[src/rtl/bcd_pkg.sv]
// rtl/bcd_pkg.sv - shared BCD digit type, constants, controller states and digit check
package bcd_pkg;

  typedef logic [3:0] bcd_digit_t;

  localparam bcd_digit_t BCD_MAX = 4'd9;
  localparam bcd_digit_t BCD_ADJ = 4'd6;

  typedef enum logic [1:0] {
    IDLE,
    ADD,
    DONE
  } bcd_ser_state_t;

  function automatic logic is_bcd(input bcd_digit_t digit);
    return digit <= BCD_MAX;
  endfunction

endpackage

[src/rtl/bcd_digit_adder.sv]
// rtl/bcd_digit_adder.sv - combinational single-digit BCD adder slice with decimal carry
module bcd_digit_adder
  import bcd_pkg::*;
(
  input  logic [3:0] a,
  input  logic [3:0] b,
  input  logic       ci,
  output logic [3:0] s,
  output logic       co,
  output logic       bad
);

  logic [4:0] s5;

  always_comb begin
    s5  = {1'b0, a} + {1'b0, b} + {4'b0000, ci};
    s   = s5[3:0];
    co  = 1'b0;
    // Adding 6 modulo 16 skips the six unused codes and yields the decimal digit.
    if (s5 > {1'b0, BCD_MAX}) begin
      s  = s5[3:0] + BCD_ADJ;
      co = 1'b1;
    end
    bad = !is_bcd(a) || !is_bcd(b);
  end

endmodule

[src/rtl/bcd_serial_adder.sv]
// rtl/bcd_serial_adder.sv - multi-digit BCD adder reusing one digit slice, LSD first
module bcd_serial_adder
  import bcd_pkg::*;
#(
  parameter int NDIG = 4
) (
  input  logic              clk,
  input  logic              rst_n,
  input  logic              in_valid,
  output logic              in_ready,
  input  logic [4*NDIG-1:0] a,
  input  logic [4*NDIG-1:0] b,
  input  logic              cin,
  output logic              out_valid,
  input  logic              out_ready,
  output logic [4*NDIG-1:0] sum,
  output logic              cout,
  output logic              err
);

  localparam int IDX_W = (NDIG > 1) ? $clog2(NDIG) : 1;
  localparam logic [IDX_W-1:0] LAST_IDX = IDX_W'(NDIG - 1);

  bcd_ser_state_t    state;
  logic [4*NDIG-1:0] a_q;
  logic [4*NDIG-1:0] b_q;
  logic [4*NDIG-1:0] sum_q;
  logic [IDX_W-1:0]  idx;
  logic              carry;
  logic              cout_q;
  logic              err_q;
  logic              out_valid_q;

  bcd_digit_t        dig_a;
  bcd_digit_t        dig_b;
  bcd_digit_t        dig_s;
  logic              dig_co;
  logic              dig_bad;

  assign dig_a = a_q[{idx, 2'b00} +: 4];
  assign dig_b = b_q[{idx, 2'b00} +: 4];

  bcd_digit_adder u_digit (
    .a   (dig_a),
    .b   (dig_b),
    .ci  (carry),
    .s   (dig_s),
    .co  (dig_co),
    .bad (dig_bad)
  );

  always_ff @(posedge clk or negedge rst_n) begin
    if (!rst_n) begin
      state       <= IDLE;
      a_q         <= '0;
      b_q         <= '0;
      sum_q       <= '0;
      idx         <= '0;
      carry       <= 1'b0;
      cout_q      <= 1'b0;
      err_q       <= 1'b0;
      out_valid_q <= 1'b0;
    end else begin
      case (state)
        IDLE: begin
          if (in_valid) begin
            a_q    <= a;
            b_q    <= b;
            carry  <= cin;
            idx    <= '0;
            err_q  <= 1'b0;
            sum_q  <= '0;
            cout_q <= 1'b0;
            state  <= ADD;
          end
        end
        ADD: begin
          sum_q[{idx, 2'b00} +: 4] <= dig_s;
          carry <= dig_co;
          if (dig_bad) begin
            err_q <= 1'b1;
          end
          // Result is presented on the same edge the last digit is written.
          if (idx == LAST_IDX) begin
            cout_q      <= dig_co;
            out_valid_q <= 1'b1;
            state       <= DONE;
          end else begin
            idx <= idx + 1'b1;
          end
        end
        DONE: begin
          if (out_ready) begin
            out_valid_q <= 1'b0;
            state       <= IDLE;
          end
        end
        default: begin
          state <= IDLE;
        end
      endcase
    end
  end

  assign in_ready  = (state == IDLE);
  assign out_valid = out_valid_q;
  assign sum       = sum_q;
  assign cout      = cout_q;
  assign err       = err_q;

endmodule
[config.mk]
export PLATFORM = asap7
export DESIGN_NAME = bcd_serial_adder
export DESIGN_NICKNAME = d
export VERILOG_FILES = /design/src/rtl/bcd_pkg.sv /design/src/rtl/bcd_digit_adder.sv /design/src/rtl/bcd_serial_adder.sv
export SDC_FILE = /design/constraint.sdc
export NUM_CORES = 1
export LEC_CHECK = 0
export BUFFER_PORTS_ARGS = -buffer_cell BUFx4_ASAP7_75t_R
export CORE_ASPECT_RATIO = 1.5
export CORE_MARGIN = 3
export CORE_UTILIZATION = 35
export CORNER = BC
export CTS_CLUSTER_SIZE = 24
export DETAILED_ROUTE_END_ITERATION = 8
export HOLD_SLACK_MARGIN = 10.0
export PLACE_DENSITY = 0.61
export SETUP_SLACK_MARGIN = 40.0
export SLEW_MARGIN = 25
export SYNTH_ARGS = -nofsm -noshare
export SYNTH_HDL_FRONTEND = slang
export SYNTH_SLANG_ARGS = --single-unit
[constraint.sdc]
# times in ps, capacitances in fF
create_clock -name clk -period 571 [get_ports clk]
set_input_delay 114.2 -clock clk [delete_from_list [all_inputs] [get_ports clk]]
set_output_delay 114.2 -clock clk [all_outputs]
set_load 2 [all_outputs]
==> metrics, run 1 <==
Sinks on Clock Net=56; setup tns final=0 ps; clock-pin slew on the worst setup and hold paths=23 ps; status=finished, final reports clean; Syn Area/Cell=around 0.14 sq um; largest net degree at the start of global routing=66; Iteration-0 DRC Markers=73; CP Capture Type=flop; Synth Warn #=1; skew final=between 3 and 4 ps; critical path fanouts, max=23; HP Class=reg -> reg; clock period minus worst slack=roughly 480 ps; leading area contributor after synthesis=DFFASRHQNx1; die area=around 320 sq um; Worst Max-Slew Pin Slew=144.1 ps; IO buf count=between 50 and 60; WL final=1.025 mm; die height=20.34 um; minimum hold slack=around 39 ps; max_cap viols=0; RSZ-0062 raised after global routing=no; via count=about 3200; fraction of layout instances using a drive strength above 1=0.2980; count leader, synth=DFFASRHQNx1; Core ar.=roughly 130 sq um; fill count=between 700 and 800; area of the multi-input gates=23.14 sq um; register area share after synthesis=0.4427; Primary FF master, synth=DFFASRHQNx1; IO Count=57; Yosys top cell area share=0.4427; CTS tree=done; setup violators final=0; drt wl/cell=approximately 1.9 um; FMAX=2.082 GHz; Cell variety after synth=32; post-route ant nets=0; Post-Syn Area=47.95 sq um; synth top area cells=DFFASRHQNx1 44%, AO21x1 8.6%, NOR2x1 8.0%; CTS H-Tree Depth=2; Vias/cell=just under 6; Post-CTS Setup Bufs=0; first-pass GRT wire length=approximately 1.6 mm; number of buffers inserted by hold repair at cts=0; cts bufs inserted=5; row count=52; clock root buffer=BUFx4; Die X=between 15 and 20 um; Clk Latency, worst-skew pair=~46 ps; Startpoint Class=flop; Synth Instances=between 300 and 400; Ant. Diodes=0; Required @ worst endpoint=about 600 ps; gr usage total=0.03953; first drt pass iteration count=4; DRC Markers=0; nets=slightly below 500; number of global-route vias before repair=3188; WP data arrival=513 ps; area delta synth->final=23.44%; Final Hold Vio Count=0; CTS max path bufs=2; Rel. slew slack=0.5497; starting density of the core=0.3594; Yosys reg bits=56; Final Wtd Congestion=around 0.57; period utilization=0.8410; post-CTS resize count=0; Commonest cells post-synth=56 x DFFASRHQNx1, 47 x AO21x1, 44 x NOR2x1; Max Slew Vio Count=0; Detail Placement HPWL=806.6 um; Post-synth ARST share=1.000; total congestion overflow=0; register area=between 20 and 25 sq um; crit path kind=reg -> reg
[worst max-delay path, stage by stage (launching register included)]
cell,delay (ps)
DFFASRHQNx1,96
INVx2,42
AO21x1,23
OR2x2,16
OA21x2,15
FAx1,17
INVx1,15
MAJx2,23
MAJx2,21
FAx1,107
INVx1,25
AO21x1,24
AND4x1,24
AO211x2,18
[placed cells by master (no fill, tap or decap), types with 3 or more instances in the layout]
cell / instances
BUFx4: 61
DFFASRHQNx1: 56
TIEHIx1: 56
AO21x1: 47
NOR2x1: 44
INVx1: 38
AND2x2: 23
OR3x1: 15
OA21x2: 14
OAI21x1: 11
NAND2x1: 10
AND4x1: 10
OA211x2: 8
AO211x2: 7
AND3x1: 6
AO221x1: 6
OR2x2: 5
FAx1: 3
[metal layers]
metal | global-route usage | up-vias | routed length, um | share of wire
M4 | 0.02194 | 38 | 98 | 0.096
M2 | 0.06842 | 1790 | 331 | 0.32
M1 | - | 1283 | - | -
M3 | 0.08257 | 109 | 524 | 0.51
M7 | 0 | - | 0 | 0
M5 | 0.02024 | 0 | 71 | 0.069
M6 | 0 | 0 | 0 | 0
[cell families after synthesis]
| kind of cell | share of synthesized area |
|---|---|
| other | 0.0009121 |
| AO/OA/AOI/OAI | 0.2375 |
| AND/OR/NAND/NOR | 0.2265 |
| adder cells (fa/ha/maj) | 0.01824 |
| buffers and inverters | 0.07419 |
| flip-flops | 0.4427 |
[state kept, by name, indices dropped and copies added (netlist names), 2 cells and up]
signal and count:
sum 16, state 2, b_q 16, idx 2
a_q 16
[final timing paths]
kind	from	to	slack, ps	depth (start not counted)
setup / recovery	idx[1]$_DFFE_PN0P_	sum[10]$_DFFE_PN0P_	91	13
hold / removal	err$_DFFE_PN0P_	err$_DFFE_PN0P_	39	1
setup reg to reg	idx[1]$_DFFE_PN0P_	sum[10]$_DFFE_PN0P_	91	13
hold reg to reg	err$_DFFE_PN0P_	err$_DFFE_PN0P_	39	1
max in group asynchronous	rst_n	carry$_DFFE_PN0P_	457	1
min in group asynchronous	rst_n	b_q[9]$_DFFE_PN0P_	81	1
[cell type report]
cell class	instances	area share
Multi-Input combinational cell	224	0.3909
Sequential cell	56	0.3586
Timing Repair Buffer	60	0.1094
Tap cell	104	0.05123
Tie cell	56	0.04138
Inverter	39	0.02906
Clock buffer	8	0.01946
[per-stage QoR]
step	instances	worst slack [ps]	area (sq um)	util
floorplan	398	202.5	50.36	-
global placement	537	111.9	57.46	0.4306
detailed placement	537	96.12	57.46	0.4306
CTS	545	92.78	58.61	0.4392
global route	547	72.03	59.19	0.4436
finish	547	90.77	59.19	0.4436
Power of run 1 is not shown: default switching activity piles up to over one toggle a cycle in this logic, so the estimate is an artifact.
==> run 2, diff against run 1 <==
ABC_AREA = 1   (was unset)
PLACE_DENSITY = 0.63   (was 0.61)
clock period = 410 ps   (was 571 ps; I/O delays follow)
==> metrics, run 2 <==
Worst R2R Start=idx[1]$_DFFE_PN0P_; Post-synth ARST share=1.000; Rel. slew slack=0.4745; post-route ant nets=0; number of global-route vias before repair=slightly below 3000; setup tns final=0 ps; synth top area cells=DFFASRHQNx1 48%, NOR2x1 8.9%, AO21x1 7.3%; Required @ worst endpoint=~440 ps; Yosys reg bits=between 50 and 60; Primary FF master, synth=DFFASRHQNx1; Worst Max-Slew Pin Slew=168.2 ps; Vias/cell=5.539; cts bufs inserted=5; RSZ-0062 raised after global routing=no; nets=roughly 460; Final Wtd Congestion=approximately 0.53; starting density of the core=0.3608; Syn Area/Cell=about 0.14 sq um; Startpoint Class=flop; first drt pass iteration count=4; CTS max path bufs=2; Clk Latency, worst-skew pair=approximately 45 ps; Cell variety after synth=25; Sinks on Clock Net=56; gr usage total=0.03994; IO Count=57; Synth Instances=roughly 320; period utilization=0.8727; WP data arrival=approximately 390 ps; die area=about 300 sq um; status=finished, final reports clean; DRC Markers=0; CTS tree=done; Detail Placement HPWL=798.7 um; FF-to-FF End=sum[5]$_DFFE_PN0P_; area delta synth->final=25.39%; clock period minus worst slack=357.8 ps; Iteration-0 DRC Markers=50; Yosys top cell area share=0.4775; number of buffers inserted by hold repair at cts=0; register area share after synthesis=0.4775; worst reg-to-reg path cell count=12; CTS H-Tree Depth=2; first-pass GRT wire length=roughly 1.5 mm; clock-pin slew on the worst setup and hold paths=roughly 23 ps; largest net degree at the start of global routing=57; clock root buffer=BUFx4; Ant. Diodes=0; die height=approximately 20 um; Commonest cells post-synth=59 x INVx1, 56 x DFFASRHQNx1, 45 x NOR2x1; Max Slew Vio Count=0; critical path fanouts, max=13; Die X=about 15 um; via count=about 2900; setup violators final=0; CP Capture Type=flop; Final Hold Vio Count=0; capture point of the worst path=sum[5]$_DFFE_PN0P_; IO buf count=between 50 and 60; FMAX=~2.8 GHz; max_cap viols=0; commonest non-fill, non-tap cell in the layout=BUFx4; count leader, synth=INVx1; Core ar.=123.2 sq um; leading area contributor after synthesis=DFFASRHQNx1; Post-Syn Area=approximately 44 sq um; total congestion overflow=0; drt wl/cell=around 1.8 um; flop-to-flop setup slack=52 ps; skew final=between 3 and 4 ps; launch point of the worst path=idx[1]$_DFFE_PN0P_; HP Class=in -> async; row count=50; fraction of layout instances using a drive strength above 1=0.2259; WL final=966 um; Synth Warn #=1; crit path kind=reg -> reg; most frequent cells in the layout=61 x BUFx4, 59 x INVx1, 56 x DFFASRHQNx1, 56 x TIEHIx1, 44 x NOR2x1
==> run 2: changes by cell type after synthesis, sizes merged, moves of 7 or more <==
cell   change
AND4      -10
NAND2     +23
OR3       -15
AO21      -10
BUF       -10
INV       +21
OA21      -11
AOI21      +7
AO211      -7
AND2      -17
OAI21     +11
==> run 2: kinds of logic after synthesis <==
family,after synthesis,share of synthesized area
flops,56,0.4775
simple gates,90,0.1876
buf+inv,73,0.08790
other cells,1,0.0009839
compound gates,90,0.2250
fa+ha+maj,3,0.01378
xor+xnor,2,0.007215
==> run 2: layout make-up <==
type / count / area [sq um]
Fill cell: 662 / 67.46
Sequential cell: 56 / 21.23
Multi-Input combinational cell: 185 / 19.35
Timing Repair Buffer: 60 / 6.182
Tap cell: 100 / 2.916
Inverter: 60 / 2.683
Tie cell: 56 / 2.449
Clock buffer: 7 / 0.8602
Clock inverter: 1 / 0.07290
==> run 2: metrics by stage <==
step	instance area, sq um	std cells	worst slack [ps]	utilization	hold slack, ps
after detailed placement	54.66	516	51.34	0.4437	38.82
after global routing	55.74	525	40.63	0.4524	40.42
final	55.74	525	52.18	0.4524	38.62
after floorplan	46.86	370	59.45	-	36.87
after global placement	54.66	516	58.20	0.4437	38.67
after CTS	55.59	524	47.18	0.4512	38.94
==> run 2: timing repair <==
item | 4_1_cts | 5_1_grt
setup endpoints to repair | 0 | 8
setup buffers | 0 | 1
gates resized for setup | 0 | 1
==> run 2: how the worst min path moves through the flow <==
| stage | endpoint | cells after the start | slack, ps |
|---|---|---|---|
| CTS | err$_DFFE_PN0P_ | 1 | 39 |
| global placement | err$_DFFE_PN0P_ | 1 | 39 |
| floorplan | err$_DFFE_PN0P_ | 1 | 37 |
| finish | err$_DFFE_PN0P_ | 1 | 39 |
| detailed placement | err$_DFFE_PN0P_ | 1 | 39 |
| global route | err$_DFFE_PN0P_ | 1 | 40 |
==> run 2: worst max-delay path, cell delays in order, from the launching register on <==
cell,delay [ps]
DFFASRHQNx1,45
INVx1,33
OA211x2,45
AOI221x1,17
FAx1,19
INVx1,17
OA21x2,19
AO21x1,16
FAx1,42
INVx1,24
OAI21x1,22
XOR2x2,31
OAI21x1,11
==> run 2: metal layers <==
metal,wire [um],global-route usage,part of all wire
M5,55,0.01749,0.057
M3,474,0.08096,0.49
M4,107,0.02375,0.11
M6,0,0,0
M7,0,0,0
M2,329,0.07332,0.34
Power of run 2 is left out for the same reason.
